==> src/rtl/hazard_stall_controller.sv <==
`default_nettype none
`timescale 1ns/1ps
// ============================================================================
// Module   : hazard_stall_controller
// Purpose  : Decode-stage hazard scheduler. Detects load-use and Hi/Lo
//            dependence on a multi-cycle multiply/divide. Drives IF/ID freeze,
//            PC freeze and the control bubble select. Tracks the mul/div busy
//            window and keeps a saturating stall-cycle counter.
// Revision : 1.0 - initial release
// ============================================================================
module hazard_stall_controller #(
    parameter int unsigned MD_CYCLES    = 4,
    parameter logic [3:0]  HILO_READ_OP = 4'hE,
    parameter logic [3:0]  MULDIV_OP    = 4'hD
) (
    input  logic        clk,
    input  logic        rest,
    input  logic [3:0]  IFID_Op_Code,
    input  logic [3:0]  IFID_Rd,
    input  logic [3:0]  IFID_Rt,
    input  logic        IDEX_MemRead,
    input  logic [3:0]  IDEX_Rt,
    input  logic        IDEX_MD_Start,
    output logic        FrezeIFID_HD,
    output logic        Freze_PC,
    output logic        HD_Mux_Sel,
    output logic        MD_Busy,
    output logic [15:0] Stall_Count
);

    typedef enum logic [0:0] {
        ST_RUN     = 1'b0,
        ST_MD_BUSY = 1'b1
    } state_t;

    // Counter value loaded when a mul/div enters EX; the start cycle itself
    // counts as the first of the MD_CYCLES busy cycles.
    localparam logic [3:0]  C_MD_RELOAD = 4'(MD_CYCLES - 1);
    localparam logic [15:0] C_CNT_MAX   = 16'hFFFF;

    state_t      r_state;
    state_t      w_state_nxt;
    logic [3:0]  r_md_cnt;
    logic [3:0]  w_md_cnt_nxt;
    logic [15:0] r_stall_cnt;

    logic        w_load_hz;
    logic        w_md_dep;
    logic        w_md_hz;
    logic        w_stall;

    // Hazard detection; register 0 is deliberately not excluded. Outputs are
    // gated by the reset so nothing asserts while the block is held in reset.
    assign w_load_hz = IDEX_MemRead && ((IDEX_Rt == IFID_Rd) || (IDEX_Rt == IFID_Rt));
    assign w_md_dep  = (IFID_Op_Code == HILO_READ_OP) || (IFID_Op_Code == MULDIV_OP);
    assign w_md_hz   = w_md_dep && (IDEX_MD_Start || (r_state == ST_MD_BUSY));
    assign w_stall   = rest && (w_load_hz || w_md_hz);

    assign FrezeIFID_HD = w_stall;
    assign Freze_PC     = w_stall;
    assign HD_Mux_Sel   = w_stall;
    assign MD_Busy      = rest && (r_state == ST_MD_BUSY);
    assign Stall_Count  = r_stall_cnt;

    // Next-state for the mul/div busy window; a restart beats the decrement.
    always_comb begin
        w_state_nxt  = r_state;
        w_md_cnt_nxt = r_md_cnt;
        if (IDEX_MD_Start) begin
            w_state_nxt  = ST_MD_BUSY;
            w_md_cnt_nxt = C_MD_RELOAD;
        end else if (r_state == ST_MD_BUSY) begin
            if (r_md_cnt <= 4'd1) begin
                w_state_nxt  = ST_RUN;
                w_md_cnt_nxt = 4'd0;
            end else begin
                w_md_cnt_nxt = r_md_cnt - 4'd1;
            end
        end
    end

    // State and busy-window counter registers.
    always_ff @(posedge clk or negedge rest) begin
        if (!rest) begin
            r_state  <= ST_RUN;
            r_md_cnt <= 4'd0;
        end else begin
            r_state  <= w_state_nxt;
            r_md_cnt <= w_md_cnt_nxt;
        end
    end

    // Saturating count of cycles in which the decode stage was stalled.
    always_ff @(posedge clk or negedge rest) begin
        if (!rest) begin
            r_stall_cnt <= 16'd0;
        end else if (w_stall && (r_stall_cnt != C_CNT_MAX)) begin
            r_stall_cnt <= r_stall_cnt + 16'd1;
        end
    end

endmodule
`default_nettype wire

==> config.mk <==
export PLATFORM = ihp-sg13g2
export DESIGN_NAME = hazard_stall_controller
export DESIGN_NICKNAME = d
export VERILOG_FILES = /design/src/rtl/hazard_stall_controller.sv
export SDC_FILE = /design/constraint.sdc
export NUM_CORES = 1
export LEC_CHECK = 0
export BUFFER_PORTS_ARGS = -buffer_cell sg13g2_buf_2
export CAP_MARGIN = 20
export CORE_ASPECT_RATIO = 0.8
export CORE_MARGIN = 24
export CORE_UTILIZATION = 23
export CTS_CLUSTER_SIZE = 5
export DETAILED_ROUTE_END_ITERATION = 7
export GPL_TIMING_DRIVEN = 0
export PLACE_DENSITY = 0.53
export SYNTH_ARGS = -nofsm -noshare
export SYNTH_HDL_FRONTEND = slang
export SYNTH_SLANG_ARGS = --single-unit
==> constraint.sdc <==
create_clock -name clk -period 3.4 [get_ports clk]
set_input_delay 0.34 -clock clk [delete_from_list [all_inputs] [get_ports clk]]
set_output_delay 0.34 -clock clk [all_outputs]
set_load 0.03 [all_outputs]
# [After elaboration in Yosys (flattened, before gate mapping)]
# Index checks and enable logic that the tools add are counted.
[word_totals] input_bits=20 register_bits=21 output_inout_bits=20 wordCells=27
[classes] addsub=2 n_reduce_logical=10 eq_ne=5 n_mux=6 magnitude_cmp=1
[op_table] cell="adder 16 x 1 -> 16 bit (second input constant)" count=1
[op_table] cell="inequality test 16 bit (second input constant)" count=1
[op_table] cell="2-to-1 mux 4 bit" count=3
[op_table] cell="== test 4 bit" count=2
[op_table] cell="== test 4 bit (second input constant)" count=2
[op_table] cell="logical AND 1 bit" count=5
[op_table] cell="<= comparator 4 x 1 -> 1 bit (second input constant)" count=1
[op_table] cell="logical OR 1 bit" count=4
[op_table] cell="subtractor 4 x 1 -> 4 bit (second input constant)" count=1
[op_table] cell="2-to-1 mux 1 bit" count=3
[op_table] cell="nonzero test 2 bit" count=1

# [Depth between registers and ports, before layout]
# Gate-level depths: netlist of run 1.
[depth] ltp_word=6 mapped_depth=7 mapped_depth_nobuf=5

# [Least setup slack after synthesis of run 1]
# No wires, ideal clock.
[synth_timing] path_kind="input to output" start="input IDEX_Rt[1]" end="output Freze_PC" cell_stages=5 t_required_ps=3060 arrival_ps=1231 path_buffers=1 slack_ps=1829 path_cell_list="xor2_1 > nor4_1 > o21ai_1 > a21oi_1 > buf_1"
[synth_between] elab_chain_len=5 word_cells_on_any_way=6 classes_between="eq/ne: 2; reduce/logical: 4"
[synth_lines] element="start: declaration" line_no="22" rtl="input logic [3:0] IDEX_Rt,"
[synth_lines] element="== test 4 bit" line_no="54" rtl="assign w_load_hz = IDEX_MemRead && ((IDEX_Rt == IFID_Rd) || (IDEX_Rt == IFID_Rt));"
[synth_lines] element="logical OR 1 bit *" line_no="54"
[synth_lines] element="logical AND 1 bit *" line_no="54"
[synth_lines] element="logical OR 1 bit *" line_no="57" rtl="assign w_stall = rest && (w_load_hz || w_md_hz);"
[synth_lines] element="logical AND 1 bit *" line_no="57"
[synth_lines] element="end: declaration" line_no="25" rtl="output logic Freze_PC,"
# Mark *: on every way between the ends. The rest lies on a longest branch, timed or not.

# [Worst setup path in the final report of run 1]
[layout_timing] start="input IFID_Op_Code[0]" end="register r_stall_cnt[11], in the netlist Stall_Count[11]"
[layout_between] elab_chain_len=6 word_cells_on_any_way=7 classes_between="eq/ne: 2; reduce/logical: 5"
[layout_lines] element="start: declaration" line_no="18" rtl="input logic [3:0] IFID_Op_Code,"
[layout_lines] element="== test 4 bit" line_no="55" rtl="assign w_md_dep = (IFID_Op_Code == HILO_READ_OP) || (IFID_Op_Code == MULDIV_OP);"
[layout_lines] element="logical OR 1 bit *" line_no="55"
[layout_lines] element="logical AND 1 bit *" line_no="56" rtl="assign w_md_hz = w_md_dep && (IDEX_MD_Start || (r_state == ST_MD_BUSY));"
[layout_lines] element="logical OR 1 bit *" line_no="57"
[layout_lines] element="logical AND 1 bit *" line_no="57"
[layout_lines] element="logical AND 1 bit *" line_no="97" rtl="end else if (w_stall && (r_stall_cnt != C_CNT_MAX)) begin"
[layout_lines] element="end signal: assignment" line_no="98" rtl="r_stall_cnt <= r_stall_cnt + 16'd1;"
[layout_lines] element="end: declaration" line_no="45" rtl="logic [15:0] r_stall_cnt;"
# Marked as above.
# A chain may end at the register's enable or synchronous reset.

==> impl_summary.md, run 1 <==
GRT
The first-pass GRT wire length is 6.95 mm. For this run the aggregate overflow at the end of global routing stands at 0. The initial antenna violation count was 0.

The via count of the first global-routing pass is 1021. The total global routing track utilization is 0.0311. Entering global routing, the biggest net connects 9 pins.

Logic synthesis
Synthesis inferred 21 register bits. Synthesis produced 107 cells. The cell area that synthesis handed to floorplanning was 0.00201 sq mm. For this run, the leading register cell type out of synthesis is sg13g2_dfrbpq_1. Dividing the synthesized area by the synthesized cell count gives 18.8 sq um. Counting every net in the synthesized netlist gives 127. For this run, the number of Yosys warnings is 1. The share of the Yosys chip area taken by registers is 0.513. The count of cell types in the netlist is 23.

STA
The number of max-fanout violations in the final report is 0. Of the available clock period, the critical path in the final layout requires 0.502. The fmax is 586 MHz. The hold violation count in the final report is 0.

The final period demand of the worst path is 1.71 ns. The number of max-slew violations in the final report is 0. Setup repair after global routing left no endpoint under its margin. The total negative slack for setup checks is 0 ns. The max-slew headroom at the worst pin is 0.852. The number of failing setup endpoints in the final timing report is 0. Between clock sinks in the finished design, the worst skew comes to 0.00332 ns. For the pin with the worst max-slew slack, the measured transition is 0.370 ns.

Die
The number of placement rows is 21. The core area is 0.00827 sq mm. The vertical extent of the die is 132 um. The full die area is 0.0201 sq mm. The top-level I/O count is 40. The flow inserted 0 tap cells. The overall die width is 152 um. The effective utilization at floorplan is 0.243.

Layout
The library cell used most frequently in the layout, excluding fill and tap cells, is sg13g2_buf_2. The area growth from synthesis to layout is 24.6%. The net count of the finished layout is 180. The number of antenna diodes in the final layout is 0. In the final layout, the share of cells above drive strength 1 is 0.286. In the layout the commonest cells are sg13g2_buf_2 (41), sg13g2_dfrbpq_1 (21), sg13g2_xnor2_1 (14).

CTS
The number of gates resized after CTS was 0. The CTS tree is built. After clock tree synthesis, the setup repair step added 0 buffers.

The clock latency at the later pin of the worst-skew pair is 0.19 ns. The clock tree root buffer cell is sg13g2_buf_4. The number of buffers created by CTS is 5. Clock-pin slew was measured on the worst setup and hold paths at 0.04 ns. The number of sinks on the clock net is 21.

The number of buffers inserted for hold repair after clock tree synthesis is 0. The clock tree synthesis step divided the H-tree into 2 levels. The number of buffers between clock root and the deepest sink is 2.

Detailed routing
The detailed-route DRC error count is 0. Before antenna repair, the detailed router went through 4 iterations. For this block, the initial DRC count from the detailed router was 26. The via count is 931.

After detailed routing, the number of vias per cell comes to 5.78. The total length of routed wires is 4.51 mm. Dividing the detail-routed wire length by the instance count gives 28.0 um. The remaining number of nets flagged by the antenna check after routing is 0.

Critical path
The type of origin of the critical path is a primary input. Of all nets on the critical path, the largest fanout is 8. Data on the critical path is required at its endpoint by 3.47 ns.

Measured in cells, the most critical reg-to-reg path has a length of 7. The slack of the worst reg-to-reg path is 1.72 ns. The startpoint identified for the worst register-to-register timing path is r_state$_DFF_PN0_.

Data on the critical path arrives at its endpoint at 1.78 ns. The endpoint type of the worst setup path is a register. The endpoint identified for the worst register-to-register timing path is Stall_Count[11]$_DFFE_PN0P_. The critical path in this run is classified as primary input to register.

Hold path
The cell depth of the worst hold path is 1. The path with the worst hold slack has its endpoint at Stall_Count[3]$_DFFE_PN0P_. The worst hold path begins at Stall_Count[3]$_DFFE_PN0P_. The path class of the tightest hold or removal check is register to register.

Status
The run finished with clean final reports.

Pwr
The leakage power total is 373 nW. Summing internal, switching and leakage power gives 0.592 mW. Across the VDD grid, the largest voltage drop is 0.00148 V. Power spread over the standard cell area amounts to 237 mW/mm^2.

Job
The tool flagged a number of max-cap violations equal to 0.

Placed design
The final HPWL from detailed placement is 3.74 mm. Routability-driven placement finished with a final weighted congestion of 0.493. The count of input and output buffers is 39.
[flip-flops by register name (all words and copies together) (netlist names)]
signal / flops
r_md_cnt: 4
r_state: 1
Stall_Count: 16
[cell usage after synthesis, types with 2 or more instances]
cell / instances / area share
sg13g2_nor3_1: 2 / 0.0090
sg13g2_buf_2: 2 / 0.0090
sg13g2_inv_1: 3 / 0.0081
sg13g2_nand3_1: 6 / 0.027
sg13g2_o21ai_1: 4 / 0.018
sg13g2_and2_1: 6 / 0.027
sg13g2_and4_1: 6 / 0.043
sg13g2_buf_1: 4 / 0.014
sg13g2_xor2_1: 9 / 0.065
sg13g2_xnor2_1: 14 / 0.10
sg13g2_dfrbpq_1: 21 / 0.51
sg13g2_nand4_1: 9 / 0.049
sg13g2_mux2_1: 2 / 0.018
sg13g2_or2_1: 2 / 0.0090
sg13g2_a21oi_1: 4 / 0.018
sg13g2_nor4_1: 2 / 0.011
sg13g2_nand2b_1: 5 / 0.023
[worst max-delay path: stages]
cell and delay [ns]:
sg13g2_buf_2 0.06, sg13g2_xor2_1 0.12, sg13g2_nand4_1 0.22, sg13g2_a221oi_1 0.39
sg13g2_buf_2 0.18, sg13g2_buf_1 0.17, sg13g2_nand4_1 0.18, sg13g2_xnor2_1 0.12
[cells by family (layout without fill, tap and decap cells)]
logic type	Yosys count	after routing	share of synthesized area
buffers and inverters	9	63	0.0316
and+or+nand+nor	42	42	0.222
muxes	2	2	0.0181
xor gates and xnor gates	23	23	0.166
DFF	21	21	0.513
AOI/OAI and AO/OA	10	10	0.0497
[worst max path at each step]
stage	start	to	slack, ns	cells after the start
2_1_floorplan	IDEX_Rt[1]	Freze_PC	1.83	5
3_3_place_gp	IFID_Op_Code[1]	Stall_Count[11]$_DFFE_PN0P_	1.65	7
3_5_place_dp	IFID_Op_Code[0]	Stall_Count[10]$_DFFE_PN0P_	1.51	8
4_1_cts	IFID_Op_Code[0]	Stall_Count[11]$_DFFE_PN0P_	1.69	8
5_1_grt	IFID_Op_Code[0]	Stall_Count[11]$_DFFE_PN0P_	1.55	8
6_report	IFID_Op_Code[0]	Stall_Count[11]$_DFFE_PN0P_	1.69	8
[final cells by class]
class	instances	area, sq um
inverter	3	16.3
timing repair buffer	46	405
sequential	21	1030
buffer	6	47.2
multi-input combinational	77	914
fill	553	5770
clock inverter	3	16.3
clock buffer	5	72.6
[power by group]
group,total (mW),switching [mW],internal (mW)
logic,0.0959,0.0550,0.0409
registers,0.384,0.0175,0.367
clock network,0.112,0.0552,0.0568
total,0.592,0.128,0.464
[per-layer routing]
layer   routed length [um]  global-route usage  share of wire  up-vias
Metal3                1760              0.0436           0.39       10
Metal4                  29                   0         0.0064        0
Metal5                   0                   0              0        -
Metal1                   -                   -              -      499
Metal2                2720              0.0861           0.60      422
[stage by stage]
step | setup slack [ns] | instance area [sq um] | instances | utilization | hold WS, ns
final | 1.69 | 2500 | 161 | 0.302 | 0.298
after floorplan | 1.83 | 2010 | 107 | - | 0.262
after global placement | 1.65 | 2360 | 146 | 0.285 | 0.276
after CTS | 1.69 | 2500 | 161 | 0.302 | 0.299
after global routing | 1.55 | 2500 | 161 | 0.302 | 0.307
after detailed placement | 1.51 | 2410 | 153 | 0.292 | 0.287
Power figures use the tool's default switching activity.
==> run 2: changes to the inputs <==
--- a/config.mk
+++ b/config.mk
@@ -13,7 +13,7 @@
 export CTS_CLUSTER_SIZE = 5
 export DETAILED_ROUTE_END_ITERATION = 7
 export GPL_TIMING_DRIVEN = 0
-export PLACE_DENSITY = 0.53
+export PLACE_DENSITY = 0.54
 export SYNTH_ARGS = -nofsm -noshare
 export SYNTH_HDL_FRONTEND = slang
 export SYNTH_SLANG_ARGS = --single-unit
==> constraint.sdc (replaced) <==
create_clock -name clk -period 1.48 [get_ports clk]
set_input_delay 0.148 -clock clk [delete_from_list [all_inputs] [get_ports clk]]
set_output_delay 0.148 -clock clk [all_outputs]
set_load 0.03 [all_outputs]
==> impl_summary.md, run 2 (synthesized netlist as in run 1, its figures left out) <==
Status
The run finished with clean final reports.

STA
The worst hold slack across all endpoints is 0.106 ns (-0.193 ns). The max-slew headroom at the worst pin is 0.910 (+0.0580). The final clock period utilization by the worst path is 0.915. The hold violation count in the final report was 0 (unchanged).

The final period demand of the worst path is 1.35 ns. Setup repair after global routing left no endpoint under its margin. The number of max-fanout violations in the final report is 0 (unchanged). The number of max-slew violations in the final report is 0 (unchanged). The fmax is 738 MHz.

The worst clock skew on the final layout was 0.00371 ns (+0.000391 ns). The number of failing setup endpoints in the final timing report came to 0 (unchanged). The transition time at the pin with the least slew margin is 0.225 ns (-0.145 ns).

Critical path
The type of origin of the critical path is a register. The endpoint type of the worst setup path is a register. The data arrival at the endpoint of the critical path is 1.43 ns (-0.35 ns).

The endpoint required time on the critical path is 1.55 ns (-1.92 ns). The maximum fanout count along the critical path is 8 (unchanged). By startpoint and endpoint, the worst setup path is classified as register to register.

Detailed routing
The detailed-route DRC error count is 0 (unchanged). The wire length the detailed router placed on Metal2 is 2.03 mm (-26%). The iteration count of the initial detailed-routing pass is 4 (unchanged). The routed wirelength normalized by instance count was 25.6 um (-8.7%). The amount of wire on Metal4 after detailed routing came to 27 um (-6.9%).

The via count came to 932 (+0.11%). The remaining number of nets flagged by the antenna check after routing came to 0 (unchanged). The uppermost layer routed is Metal4. The Metal3 layer wire length in the routed design is 2.17 mm (+23%). The post-detailed-route via-to-cell ratio is 5.65 (-2.3%). The total length of routed wires is 4.22 mm (-6.4%).

The count of routing violations after the opening detailed-route iteration is 42 (+62%).

CTS
The number of buffers between clock root and the deepest sink is 2 (unchanged). The total number of H-tree levels came to 2 (unchanged). CTS placed an instance of sg13g2_buf_4 at the clock tree root.

The number of sinks on the clock net is 21 (unchanged). The register clock-pin slew on the reported worst setup and hold paths is 0.05 ns (about the same). The number of buffers created by CTS came to 5 (unchanged). The CTS tree is built. The clock latency at the later pin of the worst-skew pair is 0.19 ns (about the same).

GRT
The total global routing track utilization is 0.0294 (-0.00177). The first-pass GRT wire length is 6.42 mm (-7.6%). The largest net degree at the start of global routing came to 9 (unchanged).

The via count of the first global-routing pass is 998 (-2.3%). The remaining global-route overflow was 0 (unchanged). The initial antenna violation count is 0 (unchanged).

Pwr
The total power divided by cell area came to 541 mW/mm^2 (+130%). The internal power is 1.08 mW (+130%). The sequential share of power is 0.646 (-0.003).

The combinational share of power is 0.164 (+0.002). The net switching component of the power was 0.299 mW (+130%). The clock network fraction of total power is 0.190 (about the same). The post-route total power is 1.38 mW (+130%). The switching share of power is 0.217 (+0.00196). The leakage power total is 366 nW (-1.8%).

The largest vdd supply drop was 0.00594 V (+300%).

Layout
The total number of nets in the final design came to 184 (+2.2%). The area growth from synthesis to layout is 26.8%. The final design instance area without fill is 0.00254 sq mm (+1.7%). The diode insertion count for antenna repair is 0 (unchanged). The flip-flop count of the largest register, all copies and words added was 16 (unchanged). Leaving out fill and tap cells, the most frequent cell in the layout is sg13g2_buf_2. The share of layout cells above drive strength 1 was 0.309 (+0.0234).

Leaving out fill and tap cells, the most frequent cells in the layout are sg13g2_buf_2 (42), sg13g2_dfrbpq_1 (18), sg13g2_xnor2_1 (14).

Die
The overall die width is 152 um (unchanged). The full die area is 0.0201 sq mm (unchanged). The effective utilization at floorplan is 0.243 (unchanged). The vertical extent of the die came to 132 um (unchanged).

The well tap count is 0 (unchanged). The core area was 0.00827 sq mm (unchanged). The number of placement rows is 21 (unchanged). The top-level I/O count came to 40 (unchanged).

Job
The number of max-cap violations is 0 (unchanged).

Placed design
The final HPWL from detailed placement is 3.40 mm (-9.0%). The final estimated routing congestion in global placement came to 0.532 (+7.9%). The count of input and output buffers is 39 (unchanged). The placement-stage cell area is 0.00241 sq mm (unchanged).

Hold path
The min-delay analysis places its worst path in the category primary input to register.
==> run 2: worst paths after layout <==
path	end	start	depth (start not counted)	slack (ns)
max in group asynchronous	Stall_Count[11]$_DFFE_PN0P_	rest	3	0.96
hold / removal	r_md_cnt[2]$_DFFE_PN0P_	IDEX_MD_Start	2	0.11
hold reg to reg	Stall_Count[1]$_DFFE_PN0P_	Stall_Count[1]$_DFFE_PN0P_	1	0.29
setup reg to reg	Stall_Count[11]$_DFFE_PN0P_	Stall_Count[2]$_DFFE_PN0P_	8	0.13
min in group asynchronous	Stall_Count[2]$_DFFE_PN0P_	rest	3	0.38
setup / recovery	Stall_Count[11]$_DFFE_PN0P_	Stall_Count[2]$_DFFE_PN0P_	8	0.13
==> run 2: power groups by stage <==
stage	registers [mW]	clock network [mW]	logic, mW
final	0.889	0.261	0.226
after global routing	0.898	0.294	0.248
after CTS	0.884	0.273	0.227
after detailed placement	0.893	0	0.225
after global placement	0.893	0	0.220
after floorplan	0.931	0	0.0834
==> run 2: timing repair <==
action	4_1_cts	5_1_grt
gates resized for setup	0	6
hold buffers	0	0
endpoints found under the setup margin	8	8
setup buffers	2	2
pin swaps	2	2
==> run 2: area by class of cell <==
cell class | instances | area, sq um
fillers | 570 | 5720
repair buffers | 50 | 443
clock inverters | 3 | 16.3
clock buffers | 5 | 72.6
inverters | 3 | 16.3
plain buffers | 6 | 47.2
multi-input cells | 77 | 914
flip-flops and latches | 21 | 1030
==> run 2: layer usage <==
metal / track usage / up-vias
Metal1: - / 509
Metal4: 0 / 0
Metal2: 0.0644 / 416
Metal3: 0.0540 / 7
Metal5: 0 / -
==> run 2: through the flow <==
step | setup TNS [ns] | setup WS [ns] | utilization | std cells
6_report | 0 | 0.125 | 0.308 | 165
5_1_grt | 0 | 0.00520 | 0.308 | 165
4_1_cts | 0 | 0.0120 | 0.304 | 163
3_5_place_dp | -1.65 | -0.258 | 0.292 | 153
3_3_place_gp | -0.555 | -0.113 | 0.285 | 146
2_1_floorplan | 0 | 0.127 | - | 107
==> run 2: critical path: stages (launching register included) <==
cell             delay (ns)
sg13g2_dfrbpq_1        0.21
sg13g2_and4_1          0.12
sg13g2_and4_1          0.09
sg13g2_buf_2           0.11
sg13g2_a221oi_1        0.20
sg13g2_buf_2           0.14
sg13g2_buf_4           0.11
sg13g2_nand4_1         0.13
sg13g2_xnor2_1         0.12
==> run 3: changes to the inputs <==
--- a/config.mk
+++ b/config.mk
@@ -7,13 +7,12 @@
 export LEC_CHECK = 0
 export BUFFER_PORTS_ARGS = -buffer_cell sg13g2_buf_2
 export CAP_MARGIN = 20
-export CORE_ASPECT_RATIO = 0.8
 export CORE_MARGIN = 24
 export CORE_UTILIZATION = 23
 export CTS_CLUSTER_SIZE = 5
 export DETAILED_ROUTE_END_ITERATION = 7
 export GPL_TIMING_DRIVEN = 0
-export PLACE_DENSITY = 0.54
+export PLACE_DENSITY = 0.4
 export SYNTH_ARGS = -nofsm -noshare
 export SYNTH_HDL_FRONTEND = slang
 export SYNTH_SLANG_ARGS = --single-unit
==> impl_summary.md, run 3 (synthesized netlist as in run 1, its figures left out) <==
STA
The fmax is 741 MHz (+0.38%). Setup repair after global routing could not meet its margin everywhere. The number of max-fanout violations in the final report is 0 (unchanged). The number of max-slew violations in the final report is 0 (unchanged). The worst clock skew on the final layout is 0.00385 ns (+0.000139 ns). The transition time at the pin with the least slew margin is 0.212 ns (-0.0128 ns). The max-slew headroom at the worst pin is 0.915 (+0.00512). The final clock period utilization by the worst path is 0.912 (-0.00345). The number of failing setup endpoints in the final timing report is 0 (unchanged). The hold violation count in the final report came to 0 (unchanged). The final period demand of the worst path came to 1.35 ns (-0.00511 ns).

Placed design
The total placed cells including tap cells is 153 (unchanged). The final estimated routing congestion in global placement came to 0.535 (+0.51%). The count of input and output buffers was 39 (unchanged).

The final HPWL from detailed placement came to 3.60 mm (+5.9%).

Detailed routing
The count of routing violations after the opening detailed-route iteration is 21 (-50%). The detailed-route DRC error count is 0 (unchanged). The total length of routed wires is 4.46 mm (+5.6%). The post-detailed-route via-to-cell ratio is 5.75 (+1.7%).

The iteration count of the initial detailed-routing pass was 4 (unchanged). The remaining number of nets flagged by the antenna check after routing is 0 (unchanged). The routed wirelength normalized by instance count is 27.0 um (+5.6%). The via count came to 948 (+1.7%).

Status
The flow ran to the end, and the final reports show no timing, DRC or antenna violations.

Die
The vertical extent of the die was 141 um (+7.5%). The effective utilization at floorplan is 0.238 (-0.00516). The full die area is 0.0200 sq mm (-0.28%).

The core area is 0.00845 sq mm (+2.2%). The top-level I/O count is 40 (unchanged). The well tap count is 0 (unchanged).

The number of placement rows is 24 (+14%). The overall die width was 141 um (-7.2%).

Critical path
The endpoint of the lowest-slack register-to-register path is Stall_Count[10]$_DFFE_PN0P_. The data arrival at the endpoint of the critical path was 1.42 ns (about the same). STA classifies the critical path endpoint as a register.

The maximum fanout count along the critical path came to 8 (unchanged). The type of origin of the critical path is a register. The slack of the worst reg-to-reg path is 0.13 ns (about the same). The type of the worst setup path is register to register. The number of cells traversed by the worst register-to-register path is 8 (unchanged). The startpoint identified for the worst register-to-register timing path is Stall_Count[0]$_DFFE_PN0P_. The endpoint required time on the critical path is 1.55 ns (about the same).

Layout
The area of the multi-input gates is 914 sq um (unchanged). The library cells used most frequently in the layout, excluding fill and tap cells, are sg13g2_buf_2 (43), sg13g2_dfrbpq_1 (18), sg13g2_xnor2_1 (14). The storage element area is 0.00103 sq mm (unchanged). The share of layout cells above drive strength 1 is 0.315 (+0.00606). The layout filler cell count is 586 (+2.8%). Leaving out fill and tap cells, the most frequent cell in the layout is sg13g2_buf_2. The flip-flop count of the largest register, all copies and words added is 16 (unchanged). The non-filler instance count after layout is 165 (unchanged). The area growth from synthesis to layout is 26.9% (about the same). The diode insertion count for antenna repair is 0 (unchanged).

The total number of nets in the final design came to 184 (unchanged). The fraction of the core area covered by cells at the end of the flow was 0.301 (-0.00633).

GRT
The first-pass GRT wire length is 6.91 mm (+7.6%). The via count of the first global-routing pass came to 1050 (+5.2%). The total global routing track utilization came to 0.0327 (+0.00337). The remaining global-route overflow is 0 (unchanged). The initial antenna violation count is 0 (unchanged). The largest net degree at the start of global routing is 9 (unchanged).

Job
The number of max-cap violations is 0 (unchanged).

Pwr
The leakage power total is 376 nW (+2.8%). The total power divided by cell area is 540 mW/mm^2 (-0.26%). The post-route total power is 1.37 mW (-0.19%). The largest vdd supply drop is 0.00336 V (-44%).

CTS
The clock tree root buffer cell is sg13g2_buf_4. The number of sinks on the clock net is 21 (unchanged). The number of buffers created by CTS is 5 (unchanged).

The register clock-pin slew on the reported worst setup and hold paths is 0.04 ns (about the same). The number of buffers between clock root and the deepest sink is 2 (unchanged). The CTS tree is built. The total number of H-tree levels came to 2 (unchanged). The clock latency at the later pin of the worst-skew pair was 0.19 ns (about the same). The number of buffers inserted for hold repair after clock tree synthesis is 0 (unchanged).

Hold path
The path with the worst hold slack has its endpoint at r_md_cnt[2]$_DFFE_PN0P_. The cell depth of the worst hold path is 2 (unchanged). The classification of the worst-slack hold path is primary input to register. The startpoint of the worst hold path is IDEX_MD_Start.
run 3: repair_timing:
action,4_1_cts,5_1_grt
endpoints found under the setup margin,8,5
pin swaps,2,3
setup buffers,2,2
gates resized for setup,1,6
run 3: layout make-up:
| class | count | share of cell area |
|---|---|---|
| timing repair buffer | 50 | 0.175 |
| multi-input combinational | 77 | 0.359 |
| sequential | 21 | 0.406 |
| clock buffer | 5 | 0.0285 |
| buffer | 6 | 0.0185 |
| inverter | 3 | 0.00641 |
| clock inverter | 3 | 0.00641 |
run 3: through the flow:
stage / TNS, ns / setup WS, ns / hold WS (ns) / cell area [sq um]
CTS: 0 / 0.0557 / 0.0956 / 2520
floorplan: 0 / 0.127 / 0.201 / 2010
global route: -0.0105 / -0.0105 / 0.101 / 2550
global placement: -0.433 / -0.0961 / 0.276 / 2360
finish: 0 / 0.130 / 0.104 / 2550
detailed placement: -1.58 / -0.235 / 0.286 / 2410
run 3: layer usage:
layer | wire length, um | vias to the layer above | part of all wire | GRT usage
Metal2 | 2020 | 432 | 0.45 | 0.0703
Metal5 | 0 | - | 0 | 0
Metal3 | 2430 | 6 | 0.55 | 0.0613
Metal4 | 9 | 0 | 0.0020 | 0
Metal1 | - | 510 | - | -
run 3: power breakdown:
part / internal [mW] / switching (mW) / total, mW
registers: 0.849 / 0.0401 / 0.889
logic: 0.0982 / 0.127 / 0.226
clock network: 0.130 / 0.128 / 0.259
total: 1.08 / 0.296 / 1.37
run 3: worst max-delay path by stage:
| stage | start | end | slack (ns) | cells after the start |
|---|---|---|---|---|
| floorplan | Stall_Count[1]$_DFFE_PN0P_ | Stall_Count[10]$_DFFE_PN0P_ | 0.13 | 7 |
| global route | Stall_Count[0]$_DFFE_PN0P_ | Stall_Count[11]$_DFFE_PN0P_ | -0.01 | 8 |
| CTS | Stall_Count[1]$_DFFE_PN0P_ | Stall_Count[11]$_DFFE_PN0P_ | 0.06 | 8 |
| detailed placement | IFID_Op_Code[0] | Stall_Count[11]$_DFFE_PN0P_ | -0.23 | 8 |
| finish | Stall_Count[0]$_DFFE_PN0P_ | Stall_Count[10]$_DFFE_PN0P_ | 0.13 | 8 |
| global placement | IFID_Op_Code[0] | Stall_Count[11]$_DFFE_PN0P_ | -0.1 | 7 |
run 3: worst max-delay path, stage by stage, from the launching register on:
cell,delay [ns]
sg13g2_dfrbpq_2,0.21
sg13g2_and4_1,0.12
sg13g2_and4_1,0.10
sg13g2_buf_2,0.11
sg13g2_a221oi_1,0.20
sg13g2_buf_2,0.13
sg13g2_buf_4,0.11
sg13g2_nand4_1,0.14
sg13g2_xnor2_1,0.11
